[src/rtl/extremum_tracker_pkg.sv]
// Shared types and constants for the multi-lane extremum tracker.
// Lane-level reset constants live in extremum_lane because they depend on the lane width.
package extremum_tracker_pkg;

  localparam int unsigned CNT_W   = 32;
  localparam int unsigned LOG_W   = 5;
  localparam int unsigned SHIFT_W = 3;

  typedef enum logic [1:0] {
    IDLE    = 2'b00,
    MEASURE = 2'b01,
    COMMIT  = 2'b10
  } state_e;

  // Lane width derived from the packed sample width and the lane count
  function automatic int unsigned lane_width(input int unsigned data_w, input int unsigned lanes);
    return data_w / lanes;
  endfunction

endpackage

[src/rtl/extremum_tracker_if.sv]
// AXI-Stream sample bus feeding the extremum tracker.
interface extremum_tracker_if #(
  parameter int unsigned DATA_W = 32
);

  logic              tvalid;
  logic [DATA_W-1:0] tdata;
  logic              tready;

  modport master (output tvalid, output tdata, input tready);
  modport slave  (input tvalid, input tdata, output tready);

endinterface

[src/rtl/extremum_tracker_lane.sv]
// One signed lane: running min/max over a window and the commit-time
// center/threshold arithmetic, with registered results.
module extremum_lane
  import extremum_tracker_pkg::*;
#(
  parameter int unsigned W = 16
) (
  input  logic                clk_i,
  input  logic                rst_ni,
  input  logic                sample_en_i,
  input  logic                sample_first_i,
  input  logic                commit_i,
  input  logic [SHIFT_W-1:0]  shift_i,
  input  logic signed [W-1:0] sample_i,
  output logic signed [W-1:0] lower_o,
  output logic signed [W-1:0] upper_o,
  output logic signed [W-1:0] center_o
);

  localparam logic [W-1:0] LANE_MAX_POS = {1'b0, {(W-1){1'b1}}};
  localparam logic [W-1:0] LANE_MAX_NEG = {1'b1, {(W-1){1'b0}}};

  logic signed [W-1:0] min_q, min_d, max_q, max_d;
  logic signed [W-1:0] lower_q, lower_d, upper_q, upper_d, center_q, center_d;
  logic signed [W:0]   min_x, max_x, sum_x, center_x, d_lo_x, d_hi_x, lo_x, hi_x;

  // Running extrema; the first sample of a window seeds both
  always_comb begin
    min_d = min_q;
    max_d = max_q;
    if (sample_en_i) begin
      if (sample_first_i) begin
        min_d = sample_i;
        max_d = sample_i;
      end else begin
        if (sample_i < min_q) min_d = sample_i;
        if (sample_i > max_q) max_d = sample_i;
      end
    end
  end

  // One extra bit keeps the sum and the extremum-to-center distances exact
  always_comb begin
    min_x    = {min_q[W-1], min_q};
    max_x    = {max_q[W-1], max_q};
    sum_x    = max_x + min_x;
    center_x = sum_x >>> 1;
    d_lo_x   = min_x - center_x;
    d_hi_x   = max_x - center_x;
    lo_x     = center_x + (d_lo_x >>> shift_i);
    hi_x     = center_x + (d_hi_x >>> shift_i);

    lower_d  = lower_q;
    upper_d  = upper_q;
    center_d = center_q;
    if (commit_i) begin
      lower_d  = W'(lo_x);
      upper_d  = W'(hi_x);
      center_d = W'(center_x);
    end
  end

  always_ff @(posedge clk_i) begin
    if (!rst_ni) begin
      min_q    <= '0;
      max_q    <= '0;
      lower_q  <= LANE_MAX_POS;
      upper_q  <= LANE_MAX_NEG;
      center_q <= '0;
    end else begin
      min_q    <= min_d;
      max_q    <= max_d;
      lower_q  <= lower_d;
      upper_q  <= upper_d;
      center_q <= center_d;
    end
  end

  assign lower_o  = lower_q;
  assign upper_o  = upper_q;
  assign center_o = center_q;

endmodule

[src/rtl/extremum_tracker.sv]
// Multi-lane windowed min/max tracker publishing per-lane center and contracted
// thresholds once per window of 2^EF_log_count accepted samples.
module extremum_tracker
  import extremum_tracker_pkg::*;
#(
  parameter int unsigned AXIS_TDATA_WIDTH = 32,
  parameter int unsigned CHANNEL_COUNT    = 2
) (
  input  logic                        SYS_aclk,
  input  logic                        SYS_aresetn,
  input  logic                        EF_enable,
  input  logic [LOG_W-1:0]            EF_log_count,
  input  logic [SHIFT_W-1:0]          EF_shift,
  output logic [AXIS_TDATA_WIDTH-1:0] EF_lower_treshold,
  output logic [AXIS_TDATA_WIDTH-1:0] EF_upper_treshold,
  output logic [AXIS_TDATA_WIDTH-1:0] EF_center,
  output logic                        EF_update,
  extremum_tracker_if.slave           S_AXIS
);

  localparam int unsigned W = lane_width(AXIS_TDATA_WIDTH, CHANNEL_COUNT);

  state_e               state_q, state_d;
  logic [CNT_W-1:0]     cnt_q, cnt_d;
  logic [LOG_W-1:0]     log_q, log_d;
  logic [SHIFT_W-1:0]   shift_q, shift_d;
  logic                 update_q, update_d;

  logic last_c, cfg_load_c, sample_en_c, sample_first_c, commit_c;

  assign S_AXIS.tready = 1'b1;
  assign last_c = (cnt_q == ((CNT_W'(1) << log_q) - CNT_W'(1)));

  always_ff @(posedge SYS_aclk) begin
    if (!SYS_aresetn) state_q <= IDLE;
    else              state_q <= state_d;
  end

  // Abort in MEASURE has priority over the window-closing sample
  always_comb begin
    state_d = state_q;
    unique case (state_q)
      IDLE:    if (EF_enable) state_d = MEASURE;
      MEASURE: begin
        if (!EF_enable)                      state_d = IDLE;
        else if (S_AXIS.tvalid && last_c)    state_d = COMMIT;
      end
      COMMIT:  state_d = IDLE;
      default: state_d = IDLE;
    endcase
  end

  always_comb begin
    cfg_load_c     = 1'b0;
    sample_en_c    = 1'b0;
    sample_first_c = 1'b0;
    commit_c       = 1'b0;
    unique case (state_q)
      IDLE:    cfg_load_c = EF_enable;
      MEASURE: begin
        sample_en_c    = EF_enable && S_AXIS.tvalid;
        sample_first_c = (cnt_q == '0);
      end
      COMMIT:  commit_c = 1'b1;
      default: ;
    endcase
  end

  // Counter and config shadows; counter is cleared whenever the FSM idles
  always_comb begin
    cnt_d    = cnt_q;
    log_d    = log_q;
    shift_d  = shift_q;
    update_d = commit_c;
    if (state_q != MEASURE) cnt_d = '0;
    else if (sample_en_c)   cnt_d = cnt_q + CNT_W'(1);
    if (cfg_load_c) begin
      log_d   = EF_log_count;
      shift_d = EF_shift;
    end
  end

  always_ff @(posedge SYS_aclk) begin
    if (!SYS_aresetn) begin
      cnt_q    <= '0;
      log_q    <= '0;
      shift_q  <= '0;
      update_q <= 1'b0;
    end else begin
      cnt_q    <= cnt_d;
      log_q    <= log_d;
      shift_q  <= shift_d;
      update_q <= update_d;
    end
  end

  assign EF_update = update_q;

  for (genvar i = 0; i < int'(CHANNEL_COUNT); i++) begin : g_lane
    extremum_lane #(.W(W)) u_lane (
      .clk_i          (SYS_aclk),
      .rst_ni         (SYS_aresetn),
      .sample_en_i    (sample_en_c),
      .sample_first_i (sample_first_c),
      .commit_i       (commit_c),
      .shift_i        (shift_q),
      .sample_i       (S_AXIS.tdata[i*W +: W]),
      .lower_o        (EF_lower_treshold[i*W +: W]),
      .upper_o        (EF_upper_treshold[i*W +: W]),
      .center_o       (EF_center[i*W +: W])
    );
  end

endmodule

[src/flat_wrapper.sv]
// flat-port wrapper written by rule: the top's interface ports become plain ports
module extremum_tracker_flat import extremum_tracker_pkg::*;
#(
  parameter int unsigned AXIS_TDATA_WIDTH = 32,
  parameter int unsigned CHANNEL_COUNT    = 2
)
  (SYS_aclk, SYS_aresetn, EF_enable, EF_log_count, EF_shift, EF_lower_treshold, EF_upper_treshold, EF_center, EF_update, S_AXIS_tvalid, S_AXIS_tdata, S_AXIS_tready);
  extremum_tracker_if #(.DATA_W(32)) S_AXIS_i ();
  input  logic SYS_aclk;
  input  logic SYS_aresetn;
  input  logic EF_enable;
  input  logic [LOG_W-1:0] EF_log_count;
  input  logic [SHIFT_W-1:0] EF_shift;
  output logic [AXIS_TDATA_WIDTH-1:0] EF_lower_treshold;
  output logic [AXIS_TDATA_WIDTH-1:0] EF_upper_treshold;
  output logic [AXIS_TDATA_WIDTH-1:0] EF_center;
  output logic EF_update;
  input wire logic [$bits(S_AXIS_i.tvalid)-1:0] S_AXIS_tvalid;
  input wire logic [$bits(S_AXIS_i.tdata)-1:0] S_AXIS_tdata;
  output wire logic [$bits(S_AXIS_i.tready)-1:0] S_AXIS_tready;
  assign S_AXIS_i.tvalid = S_AXIS_tvalid;
  assign S_AXIS_i.tdata = S_AXIS_tdata;
  assign S_AXIS_tready = S_AXIS_i.tready;
  extremum_tracker #(.AXIS_TDATA_WIDTH(AXIS_TDATA_WIDTH), .CHANNEL_COUNT(CHANNEL_COUNT)) u_core (.SYS_aclk(SYS_aclk), .SYS_aresetn(SYS_aresetn), .EF_enable(EF_enable), .EF_log_count(EF_log_count), .EF_shift(EF_shift), .EF_lower_treshold(EF_lower_treshold), .EF_upper_treshold(EF_upper_treshold), .EF_center(EF_center), .EF_update(EF_update), .S_AXIS(S_AXIS_i));
endmodule
[config.mk]
export PLATFORM = ihp-sg13g2
export DESIGN_NAME = extremum_tracker_flat
export DESIGN_NICKNAME = d
export VERILOG_FILES = /design/src/rtl/extremum_tracker_pkg.sv /design/src/rtl/extremum_tracker_if.sv /design/src/rtl/extremum_tracker_lane.sv /design/src/rtl/extremum_tracker.sv /design/src/flat_wrapper.sv
export SDC_FILE = /design/constraint.sdc
export NUM_CORES = 1
export LEC_CHECK = 0
export BUFFER_PORTS_ARGS = -buffer_cell sg13g2_buf_2
export CORE_UTILIZATION = 65
export CTS_CLUSTER_DIAMETER = 30
export DETAILED_ROUTE_END_ITERATION = 10
export PLACE_DENSITY = 0.91
export SYNTH_ARGS = -nofsm -noshare
export SYNTH_HDL_FRONTEND = slang
export SYNTH_SLANG_ARGS = --single-unit
[constraint.sdc]
create_clock -name SYS_aclk -period 7.1 [get_ports SYS_aclk]
set_clock_uncertainty 0.2 [all_clocks]
set_input_delay 1.42 -clock SYS_aclk [delete_from_list [all_inputs] [get_ports SYS_aclk]]
set_output_delay 1.42 -clock SYS_aclk [all_outputs]
set_load 0.03 [all_outputs]
==> results of run 1 <==
[kinds of logic (layout without fill, tap and decap cells)]
kind of cell           after synthesis  count (layout)
flip-flops                         203             203
AO/OA/AOI/OAI                      983             983
buffers and inverters              749             717
XOR/XNOR                           329             329
other                                1             204
multiplexers                       107             107
AND/OR/NAND/NOR                   1913            1913
[power by group]
part           internal (mW)  switching (mW)  total [mW]
logic                  0.310           0.528       0.838
clock network           1.77           0.601        2.37
registers               1.54         0.00811        1.54
total                   3.62            1.14        4.75
[placed cells by master, fill, tap and decap left out, types with 85 or more instances in the layout]
cell type        instances
sg13g2_a21oi_1         336
sg13g2_a221oi_1        106
sg13g2_a22oi_1          88
sg13g2_and2_1          121
sg13g2_buf_1           331
sg13g2_buf_2           140
sg13g2_dfrbpq_1        203
sg13g2_inv_1           137
sg13g2_mux2_1           94
sg13g2_nand2_1         471
sg13g2_nand2b_1         86
sg13g2_nand3_1         174
sg13g2_nor2_1          457
sg13g2_nor3_1          161
sg13g2_nor4_1           85
sg13g2_o21ai_1         353
sg13g2_tiehi           204
sg13g2_xnor2_1         273
[sequential cells by signal, indices dropped and copies added (netlist names), 2 cells and up]
signal / count
u_core.cnt_q: 32
u_core.g_lane.u_lane.center_o: 32
u_core.g_lane.u_lane.lower_o: 32
u_core.g_lane.u_lane.max_q: 32
u_core.g_lane.u_lane.min_q: 32
u_core.g_lane.u_lane.upper_o: 32
u_core.log_q: 5
u_core.shift_q: 3
u_core.state_q: 2
[per-stage QoR]
stage,worst slack (ns),area (µm²)
3_3_place_gp,1.289,49670
4_1_cts,0.9626,53760
5_1_grt,0.3472,53760
2_1_floorplan,2.193,51770
6_report,0.7113,53760
3_5_place_dp,1.036,49670
[layout make-up]
| cell class | instances | area [µm²] | share of cell area |
|---|---|---|---|
| clock buffer | 89 | 3906 | 0.07266 |
| clock inverter | 28 | 192.3 | 0.003577 |
| inverter | 129 | 709.4 | 0.01320 |
| multi-input combinational | 3332 | 33860 | 0.6298 |
| sequential | 203 | 9945 | 0.1850 |
| tie | 204 | 1481 | 0.02754 |
| timing repair buffer | 471 | 3672 | 0.06830 |
[worst paths after layout]
path / startpoint / end / slack (ns) / cells after the start
max: u_core.g_lane[1].u_lane.min_q[3] / u_core.g_lane[1].u_lane.upper_o[15] / 0.71 / 31
min: u_core.g_lane[1].u_lane.upper_o[9] / u_core.g_lane[1].u_lane.upper_o[9] / 0.09 / 2
max reg2reg: u_core.g_lane[1].u_lane.min_q[3] / u_core.g_lane[1].u_lane.upper_o[15] / 0.71 / 31
min reg2reg: u_core.g_lane[1].u_lane.upper_o[9] / u_core.g_lane[1].u_lane.upper_o[9] / 0.09 / 2
[layer usage]
layer   GRT usage  up-vias  share of wire
Metal5  0.0002097        -         0.0049
Metal4    0.01984       89           0.13
Metal3     0.2336     2369           0.42
Metal2     0.3966    14370           0.45
Metal1          -    14840              -
[critical path, delay by kind of cell (launching register included)]
family                    cells  cell delay (ns)
AOI/OAI and AO/OA            18             3.43
and+or+nand+nor               8             1.33
buffers and inverters         3             0.67
DFF                           1             0.22
muxes                         1             0.20
xor gates and xnor gates      1             0.16
==> metrics.sh, run 1 <==
CLOCK_TREE_FROM_TRITONCTS='built'
P_TOTAL_mW=4.754
RSZ0062_AT_GRT='false'
POWER-PER-CELL-AREA_nW_PER_UM2=88.43
FP.DIEW_UM=313.2
DR.PASS1.ITERS=5
GRT_PASS1_VIAS=28530
SYNTH_CELL_TYPE_COUNT=42
PLACEMENTROWS=73
FANOUT_VIOLATIONS=1
SYNTH_COMB_AREA_LEADER='simple AND/OR/NAND/NOR gates'
SYNTH.MOST_COMMON_CELL='sg13g2_nand2_1'
CLKSLEWWORSTSETUPHOLDPATHS_NS=0.02
SYNTH-COMPOUND-AREA-SHARE=0.1998
CTSRESIZECOUNT=0
DP.FINAL_HPWL_MM=95.18
FINAL_NETS=4460
WORST_HOLD_PATH_TYPE='reg2reg'
SYN-MEAN-INSTANCE-AREA_UM2=11.74
GRT_START_MAX_NET_PINS=17
SYNTH_SEQ_AREA_SHARE=0.1977
LAYOUT-DRIVE-GT1-SHARE=0.06688
POST_CTS.REPAIR.SETUP_BUFFERS=0
SUM_OF_METAL3_WIRE_SEGMENT_LENGTHS_AFTER_DETAILED_ROUTING_MM=50.88
FILLER_CELL_COUNT=3744
FRACTION_OF_SYNTHESIZED_CELL_AREA_TAKEN_BY_THE_TOP_AREA_CELL_TYPE=0.1977
YS_SEQ_ELEMENTS=203
DRCVIOLATIONCOUNT=0
SYNTH_SIMPLE_GATE_AREA_SHARE=0.3346
GP_ROUTABILITY_CONGESTION=0.5793
POST_DRT_WL_PER_CELL_UM=27.51
METAL4_LENGTH_MM=15.66
FINAL_MAX_SLEW_VIOL_COUNT=0
NUM_VIAS=31670
PATH_CLASS='reg2reg'
CRITICAL-PATH-MAX-STAGE-DELAY_NS=0.49
CTS_ROOT_BUF='sg13g2_buf_16'
CRIT_PATH_START_KIND='register'
CRIT_REQUIRED_NS=7.06
TIMING.FINAL.CRIT_SHARE=0.8998
FINISH.CELL_COUNT_WITHOUT_FILLERS=4456
YOSYSWARNINGCOUNT=1
N_TAP_CELL=0
YOSYS-TOP-CELLS-COUNT='471 x sg13g2_nand2_1, 457 x sg13g2_nor2_1, 377 x sg13g2_buf_1, 353 x sg13g2_o21ai_1, 336 x sg13g2_a21oi_1'
WIRELENGTH_METAL2_MM=55.46
TIMING.SETUP.TNS_NS=0
STATUS='finished, violations left'
SYNTH_FF_TYPE='sg13g2_dfrbpq_1'
CTS_INSERTED_BUFFERS=75
FINALHOLDWORSTSLACK_NS=0.09145
CTS_NUM_SINKS=203
FAILING_CHECKS='max-fanout violations'
SYNTHDOMINANTAREACELLTYPE='sg13g2_dfrbpq_1'
ROUTE.ANTENNA.REMAINING_NETS=0
CORE_UM2=76560
MUXSHAREOFSYNTHAREA=0.04376
INITIAL_CORE_UTILIZATION=0.6569
CELLS_TAKING_THE_MOST_AREA_AFTER_SYNTHESIS='sg13g2_dfrbpq_1 20%, sg13g2_xnor2_1 7.9%, sg13g2_nand2_1 6.8%, sg13g2_nor2_1 6.6%, sg13g2_o21ai_1 6.4%'
GLOBAL_ROUTE.OVERFLOW_TOTAL=0
NUMPORTBUFFERS=140
CRITPATHSLOWESTCELL='sg13g2_a221oi_1'
ANTENNA_CELLS=0
LEAKAGEPOWER_nW=1758
SYNTHXORXNORAREAFRAC=0.09496
POST-PLACE-CELLS=4339
VDD.IR_DROP.WORST_mV=2.562
CRITPATHARRIVALTIME_NS=6.35
INITIAL_DETAILED_ROUTING_VIOLATION_COUNT=3378
SETUP_VIOL_COUNT_FINAL=0
CLOCKBUFFERDEPTH=3
CTS_HOLD_BUFFERS=0
CRITICAL-PATH-TOP-CELL-BY-COUNT='sg13g2_a22oi_1'
SYNTHTOLAYOUTAREAGROWTH_PCT=6.901
FINAL_HOLD_VIOL_COUNT=0
TIMING.CRITICAL_PATH.FANOUT_MAX=8
TOTAL_GLOBAL_ROUTE_TRACK_USAGE=0.1580
VIAS_PER_CELL=7.107
SLEW_HEADROOM=0.7321
FINISH.UTILIZATION=0.7023
SYNTHCELLS=4285
CTS_MAX_LEVEL=4
MAX_FREQ_MHz=156.5
NUMBER_OF_ANTENNA_VIOLATIONS_AT_THE_FIRST_CHECK_IN_GLOBAL_ROUTING=0
FINALCRITICALPERIOD_NS=6.389
GLOBAL_ROUTE_WIRE_LENGTH_BEFORE_REPAIR_MM=189.6
TOP_PORTS=142
SLEW_AT_THE_PIN_WITH_THE_WORST_MAX_SLEW_SLACK_NS=0.6718
SETUP.WORST_PATH.END_CLASS='register'
FINALWIRELENGTH_MM=122.6
DIE-HEIGHT_UM=313.2
DIE-AREA_UM2=98070
SYNTHESIS.AREA_UM2=50290
CLK-INSERTION-DELAY-LATE_NS=0.32
DRV.MAX_CAP_VIOLATION_COUNT=0
(Power assumes the default switching activity.)
==> run 2, diff against run 1 <==
--- a/config.mk
+++ b/config.mk
@@ -8,6 +8,7 @@
 export BUFFER_PORTS_ARGS = -buffer_cell sg13g2_buf_2
-export CORE_UTILIZATION = 65
+export CORE_UTILIZATION = 55
 export CTS_CLUSTER_DIAMETER = 30
 export DETAILED_ROUTE_END_ITERATION = 10
-export PLACE_DENSITY = 0.91
+export PLACE_DENSITY = 0.79
+export SETUP_SLACK_MARGIN = 0.3
 export SYNTH_ARGS = -nofsm -noshare
==> constraint.sdc (replaced) <==
create_clock -name SYS_aclk -period 7.1 [get_ports SYS_aclk]
set_clock_uncertainty 0.2 [all_clocks]
set_input_delay 1.065 -clock SYS_aclk [delete_from_list [all_inputs] [get_ports SYS_aclk]]
set_output_delay 1.065 -clock SYS_aclk [all_outputs]
set_load 0.03 [all_outputs]
==> run 2 against run 1 <==
Effect of this change: the run still ends with max-fanout violations unresolved; count of clock-buffer cells in the layout is 4 lower; combinational power down 1%; core utilization down 11 points; setup slack improved by 0.20 ns; register-to-register slack improved by 0.20 ns; first-iteration DRC count down 23%; via count is 3.8% lower; clock power decreased by 3%; largest cell class unchanged; largest power group unchanged.
==> metrics.sh, run 2 (synthesis gave the netlist of run 1 again) <==
STATUS='finished, violations left'
FAILING_CHECKS='max-fanout violations'
RSZ0062_AT_GRT='false'
TIMING.SETUP.TNS_NS=0  # unchanged
POWER.NET_SWITCHING_mW=1.117  # -1.7%
CLK-INSERTION-DELAY-LATE_NS=0.34  # +0.02 ns
MOSTFREQUENTLAYOUTCELLS='471 x sg13g2_nand2_1, 457 x sg13g2_nor2_1, 353 x sg13g2_o21ai_1'
FP.DIEW_UM=337.4  # +7.7%
VIAS_PER_CELL=6.842  # -3.7%
POST_DRT_WL_PER_CELL_UM=26.95  # -2.0%
TOTAL_GLOBAL_ROUTE_TRACK_USAGE=0.1347  # -0.02333
NUMBER_OF_ANTENNA_VIOLATIONS_AT_THE_FIRST_CHECK_IN_GLOBAL_ROUTING=0  # unchanged
SLEW_HEADROOM=0.7556  # +0.02354
DR.PASS1.ITERS=5  # unchanged
DRV.MAX_CAP_VIOLATION_COUNT=0  # unchanged
DIE-AREA_UM2=113800  # +16%
CRITPATHARRIVALTIME_NS=6.16  # -0.19 ns
LEAKAGEPOWER_nW=2546  # +45%
DIE-HEIGHT_UM=337.4  # +7.7%
CTSRESIZECOUNT=0  # unchanged
LEADING_CELL_TYPE_IN_THE_LAYOUT_FILL_AND_TAPS_EXCLUDED='sg13g2_nand2_1'
SETUP.WORST_PATH.END_CLASS='register'
CTS_HOLD_BUFFERS=0  # unchanged
CTS_ROOT_BUF='sg13g2_buf_16'
DP.FINAL_HPWL_MM=96.72  # +1.6%
ANTENNA_CELLS=0  # unchanged
FINALCRITICALPERIOD_NS=6.185  # -0.2036 ns
SETUP_VIOL_COUNT_FINAL=0  # unchanged
POST_CTS.REPAIR.SETUP_BUFFERS=0  # unchanged
CLOCK_POWER_SHARE=0.493  # -0.006
CTS_INSERTED_BUFFERS=81  # +8.0%
VDD.IR_DROP.WORST_mV=4.577  # +79%
GRT_PASS1_VIAS=28440  # -0.31%
CRITICAL-PATH-MAX-STAGE-DELAY_NS=0.45  # -0.04 ns
TOTAL_INTERNAL_POWER_mW=3.556  # -1.7%
DRCVIOLATIONCOUNT=0  # unchanged
CTS_NUM_SINKS=203  # unchanged
NUM_VIAS=30470  # -3.8%
TIMING.CRITICAL_PATH.MAX_DELAY_FAMILY='compound AO/OA/AOI/OAI gates'
CLOCKBUFFERDEPTH=3  # unchanged
COMB_POWER_SHARE=0.177  # about the same
TIMING.CRITICAL_PATH.FANOUT_MAX=8  # unchanged
CLKSLEWWORSTSETUPHOLDPATHS_NS=0.02  # about the same
CRIT_PATH_START_KIND='register'
SYNTHTOLAYOUTAREAGROWTH_PCT=6.616
FANOUT_VIOLATIONS=1  # unchanged
CRIT_REQUIRED_NS=7.07  # about the same
FINAL_MAX_SLEW_VIOL_COUNT=0  # unchanged
CRITPATHSLOWESTCELL='sg13g2_a221oi_1'
NUMPORTBUFFERS=140  # unchanged
GLOBAL_ROUTE_WIRE_LENGTH_BEFORE_REPAIR_MM=185.8  # -2.0%
CORE_UM2=90160  # +18%
CRITICAL-PATH-TOP-CELL-BY-COUNT='sg13g2_a22oi_1'
FINALWIRELENGTH_MM=120.0  # -2.1%
CTS_MAX_LEVEL=4  # unchanged
INITIAL_CORE_UTILIZATION=0.5578  # -0.09911
INITIAL_DETAILED_ROUTING_VIOLATION_COUNT=2613  # -23%
N_TAP_CELL=0  # unchanged
POWER_FRAC_SEQ=0.330  # +0.005
ROUTE.ANTENNA.REMAINING_NETS=0  # unchanged
FINAL_NETS=4462  # +0.045%
MAX_FREQ_MHz=161.7  # +3.3%
POWER-PER-CELL-AREA_nW_PER_UM2=87.20  # -1.4%
TOP_PORTS=142  # unchanged
WORST_HOLD_PATH_TYPE='reg2reg'
GRT_START_MAX_NET_PINS=17  # unchanged
PLACEMENTROWS=79  # +8.2%
LAYOUT-DRIVE-GT1-SHARE=0.06557  # -0.001302
CLOCK_TREE_FROM_TRITONCTS='built'
PATH_CLASS='reg2reg'
GLOBAL_ROUTE.OVERFLOW_TOTAL=0  # unchanged
FINISH.UTILIZATION=0.5947  # -0.1075
SWITCHING_SHARE=0.2389  # about the same
TIMING.FINAL.CRIT_SHARE=0.8711  # -0.02868
CRIT_PATH_BUFFERS_INVERTERS=4  # +1
FINAL_HOLD_VIOL_COUNT=0  # unchanged
SLEW_AT_THE_PIN_WITH_THE_WORST_MAX_SLEW_SLACK_NS=0.6128  # -0.05902 ns
GP_ROUTABILITY_CONGESTION=0.5436  # -6.2%
## run 2: cell count changes in the layout (fill, tap and decap cells not counted)
cell / change
sg13g2_buf_16: -2
sg13g2_inv_1: +7
sg13g2_inv_2: -2
sg13g2_buf_1: -4
sg13g2_buf_8: -2
## run 2: power groups by stage
stage                     clock, mW  combinational [mW]  sequential [mW]
after detailed placement          0               0.800             1.56
after global placement            0               0.791             1.55
after floorplan                   0               0.683             1.55
after global routing           2.38               0.897             1.55
final                          2.30               0.826             1.55
after CTS                      2.32               0.805             1.55
## run 2: path summary, 6_finish.rpt
check | slack [ns] | startpoint | endpoint | cells past startpoint
setup / recovery | 0.91 | u_core.g_lane[1].u_lane.max_q[2] | u_core.g_lane[1].u_lane.upper_o[15] | 32
hold / removal | 0.08 | u_core.state_q[1] | u_core.state_q[0] | 1
setup reg to reg | 0.91 | u_core.g_lane[1].u_lane.max_q[2] | u_core.g_lane[1].u_lane.upper_o[15] | 32
hold reg to reg | 0.08 | u_core.state_q[1] | u_core.state_q[0] | 1
## run 2: final cells by class
cell class | count | area [µm²]
clock buffer | 85 | 3769
clock inverter | 33 | 215.9
fill | 5111 | 36540
inverter | 129 | 709.4
multi-input combinational | 3332 | 33860
sequential | 203 | 9945
tie | 204 | 1481
timing repair buffer | 467 | 3643
## run 2: metal layers
layer | global-route usage | routed length (µm) | part of all wire
Metal2 | 0.3269 | 56190 | 0.47
Metal3 | 0.2138 | 52880 | 0.44
Metal4 | 0.009126 | 10750 | 0.090
Metal5 | 0 | 191 | 0.0016
## run 2: stage by stage
stage / setup WS [ns] / cell area, µm² / hold WS, ns / cells / power (mW)
4_1_cts: 1.071 / 53620 / 0.09017 / 4453 / 4.666
6_report: 0.9149 / 53620 / 0.07901 / 4453 / 4.676
5_1_grt: 0.3826 / 53620 / 0.02096 / 4453 / 4.828
3_3_place_gp: 1.219 / 49640 / 0.08351 / 4335 / 2.346
2_1_floorplan: 2.458 / 51770 / 0.1178 / 4488 / 2.231
3_5_place_dp: 1.106 / 49640 / 0.08512 / 4335 / 2.355
==> run 3, diff against run 2 <==
- PLACE_DENSITY: 0.79 -> 0.82
- clock period: 7.1 -> 5.3 ns (I/O delays scaled with it)
==> run 3 against run 2 <==
Effect of this change: final area rose by 10%; the flow finishes with violations (max-fanout violations, negative setup slack); sequential share of layout area fell by 1.6 points; register-to-register slack got worse by 1.3 ns; hold slack improved by 0.012 ns; critical path depth rose by 26; total power rose by 52%; core utilization rose by 5.9 points; non-clock buffer count rose by 486; final cell count rose by 11%.
==> metrics.sh, run 3 (synthesis gave the netlist of run 1 again) <==
LEADING_CELL_TYPE_IN_THE_LAYOUT_FILL_AND_TAPS_EXCLUDED='sg13g2_buf_1'
ROUTE.ANTENNA.REMAINING_NETS=0  # unchanged
CORE_UM2=90160  # unchanged
FANOUT_VIOLATIONS=1  # unchanged
GRT_START_MAX_NET_PINS=17  # unchanged
ANTENNA_CELLS=0  # unchanged
VIAS_PER_CELL=6.826  # -0.22%
STATUS='finished, violations left'
SLEW_HEADROOM=0.7409  # -0.01471
NUMBER_OF_ANTENNA_VIOLATIONS_AT_THE_FIRST_CHECK_IN_GLOBAL_ROUTING=0  # unchanged
POWER-PER-CELL-AREA_nW_PER_UM2=120.7  # +38%
TOTAL_GLOBAL_ROUTE_TRACK_USAGE=0.1451  # +0.01041
FIN_WS_NS=-0.3451  # -1.260 ns
MAX_FREQ_MHz=177.1  # +9.6%
FINISH.CELL_COUNT_WITHOUT_FILLERS=4964  # +11%
CLKSLEWWORSTSETUPHOLDPATHS_NS=0.02  # about the same
RSZ0062_AT_GRT='true'
NUMPORTBUFFERS=140  # unchanged
P_TOTAL_mW=7.118  # +52%
PLACEMENTROWS=79  # unchanged
SLEW_AT_THE_PIN_WITH_THE_WORST_MAX_SLEW_SLACK_NS=0.6497  # +0.03688 ns
CRIT_PATH_START_KIND='register'
DRV.MAX_CAP_VIOLATION_COUNT=0  # unchanged
CRITICAL-PATH-MAX-STAGE-DELAY_NS=0.22  # -0.23 ns
CRIT_REQUIRED_NS=5.30  # -1.77 ns
FINAL_HOLD_VIOL_COUNT=0  # unchanged
CRITICAL-PATH-TOP-CELL-BY-COUNT='sg13g2_buf_1'
R2R-END='u_core.g_lane[0].u_lane.lower_o[0]'
DIE-HEIGHT_UM=337.4  # unchanged
INITIAL_CORE_UTILIZATION=0.5578  # unchanged
FINALCRITICALPERIOD_NS=5.645  # -0.5400 ns
FINALHOLDWORSTSLACK_NS=0.09102  # +0.01201 ns
FP.DIEW_UM=337.4  # unchanged
WORST_HOLD_PATH_TYPE='reg2reg'
CTS_HOLD_BUFFERS=0  # unchanged
FINALWIRELENGTH_MM=134.8  # +12%
TIMING.REG2REG.WORST_PATH_DEPTH=58  # +81%
DP.FINAL_HPWL_MM=98.78  # +2.1%
WORSTHOLDENDPOINT='u_core.g_lane[1].u_lane.upper_o[6]'
SETUP_VIOL_COUNT_FINAL=4  # +4
CTS_MAX_LEVEL=4  # unchanged
SETUP.WORST_PATH.END_CLASS='register'
CLOCKBUFFERDEPTH=3  # unchanged
FAILING_CHECKS='max-fanout violations, negative setup slack'
POSTPLACECELLAREA_UM2=50250  # +1.2%
TOP_PORTS=142  # unchanged
NUM_VIAS=33890  # +11%
INITIAL_DETAILED_ROUTING_VIOLATION_COUNT=3646  # +40%
MOSTFREQUENTLAYOUTCELLS='697 x sg13g2_buf_1, 461 x sg13g2_nand2_1, 446 x sg13g2_nor2_1'
TIMING.SETUP.TNS_NS=-0.5535  # -0.5535 ns
CLOCK_TREE_FROM_TRITONCTS='built'
DIE-AREA_UM2=113800  # unchanged
GP_ROUTABILITY_CONGESTION=0.5522  # +1.6%
SYNTHTOLAYOUTAREAGROWTH_PCT=17.23
FINAL_CELL_AREA_UM2=58960  # +10%
DR.PASS1.ITERS=5  # unchanged
TIMING.FINAL.CRIT_SHARE=1.065  # +0.1940
FINAL_NETS=4953  # +11%
CRITPATHSLOWESTCELL='sg13g2_dfrbpq_2'
VDD.IR_DROP.WORST_mV=8.003  # +75%
CTS_ROOT_BUF='sg13g2_buf_16'
DRCVIOLATIONCOUNT=0  # unchanged
CRITPATHARRIVALTIME_NS=5.64  # -0.52 ns
CLK-INSERTION-DELAY-LATE_NS=0.36  # +0.02 ns
PATH_CLASS='reg2reg'
LAYOUT-DRIVE-GT1-SHARE=0.1078  # +0.04220
GRT_PASS1_VIAS=29790  # +4.8%
LEAKAGEPOWER_nW=2336  # -8.2%
TIMING.CRITICAL_PATH.FANOUT_MAX=7  # -1
CTS_NUM_SINKS=203  # unchanged
FILLER_CELL_COUNT=4610  # -9.8%
FINAL_MAX_SLEW_VIOL_COUNT=0  # unchanged
MIN-DELAY-START='u_core.g_lane[1].u_lane.upper_o[6]'
POST_DRT_WL_PER_CELL_UM=27.15  # +0.72%
GLOBAL_ROUTE_WIRE_LENGTH_BEFORE_REPAIR_MM=199.4  # +7.3%
GLOBAL_ROUTE.OVERFLOW_TOTAL=0  # unchanged
CTS_INSERTED_BUFFERS=86  # +6.2%
HOLD_PATH_DEPTH=2  # +1
N_TAP_CELL=0  # unchanged
REGTOREGSTARTPOINT='u_core.g_lane[0].u_lane.max_q[1]'
REG2REG_SETUP_SLACK_NS=-0.35  # -1.26 ns
POST-PLACE-CELLS=4417  # +1.9%
[run 3: where the power goes]
part,internal [mW],switching (mW),total (mW)
logic,0.517,0.774,1.29
registers,2.06,0.0115,2.07
clock network,2.84,0.913,3.75
[run 3: final cells by class]
class / instances / area [µm²] / share of cell area
timing repair buffer: 953 / 7584 / 0.1286
sequential: 203 / 9970 / 0.1691
clock inverter: 35 / 248.6 / 0.004216
clock buffer: 108 / 4681 / 0.07939
tie: 204 / 1481 / 0.02511
inverter: 129 / 714.9 / 0.01212
multi-input combinational: 3332 / 34280 / 0.5814
[run 3: timing repair]
| action | CTS | global route |
|---|---|---|
| resized for setup | 41 | 144 |
| pin swaps | 85 | 177 |
| endpoints found under the setup margin | 18 | 26 |
| setup buffers | 180 | 224 |
| cloned | 0 | 0 |
[run 3: metrics by stage]
stage	utilization	setup WS, ns
final	0.6540	-0.3451
after global routing	0.6540	-0.6762
after CTS	0.6293	0.2733
after detailed placement	0.5573	-0.1280
after global placement	0.5573	0.03557
after floorplan	-	0.6579
[run 3: worst max-delay path, delay by kind of cell, from the launching register on]
kind	cells	cell delay [ns]
buf+inv	45	3.47
compound gates	6	0.91
simple gates	7	0.71
flops	1	0.22
[run 3: worst max-delay path by stage]
| stage | cells past startpoint | slack (ns) | start | endpoint |
|---|---|---|---|---|
| finish | 58 | -0.35 | u_core.g_lane[0].u_lane.max_q[1] | u_core.g_lane[0].u_lane.lower_o[0] |
| CTS | 57 | 0.27 | u_core.g_lane[0].u_lane.min_q[2] | u_core.g_lane[0].u_lane.lower_o[0] |
| global placement | 32 | 0.04 | u_core.g_lane[0].u_lane.max_q[2] | u_core.g_lane[0].u_lane.upper_o[15] |
| floorplan | 39 | 0.66 | u_core.g_lane[0].u_lane.max_q[2] | u_core.g_lane[0].u_lane.lower_o[15] |
| global route | 59 | -0.68 | u_core.g_lane[0].u_lane.max_q[1] | u_core.g_lane[0].u_lane.lower_o[0] |
| detailed placement | 32 | -0.13 | u_core.g_lane[0].u_lane.max_q[2] | u_core.g_lane[0].u_lane.upper_o[15] |
[run 3: routing by layer]
layer,vias up,global-route usage,wire length (µm)
Metal1,15850,-,-
Metal2,15500,0.3589,61200
Metal3,2471,0.2209,56180
Metal4,69,0.01491,16990
Metal5,-,0,384
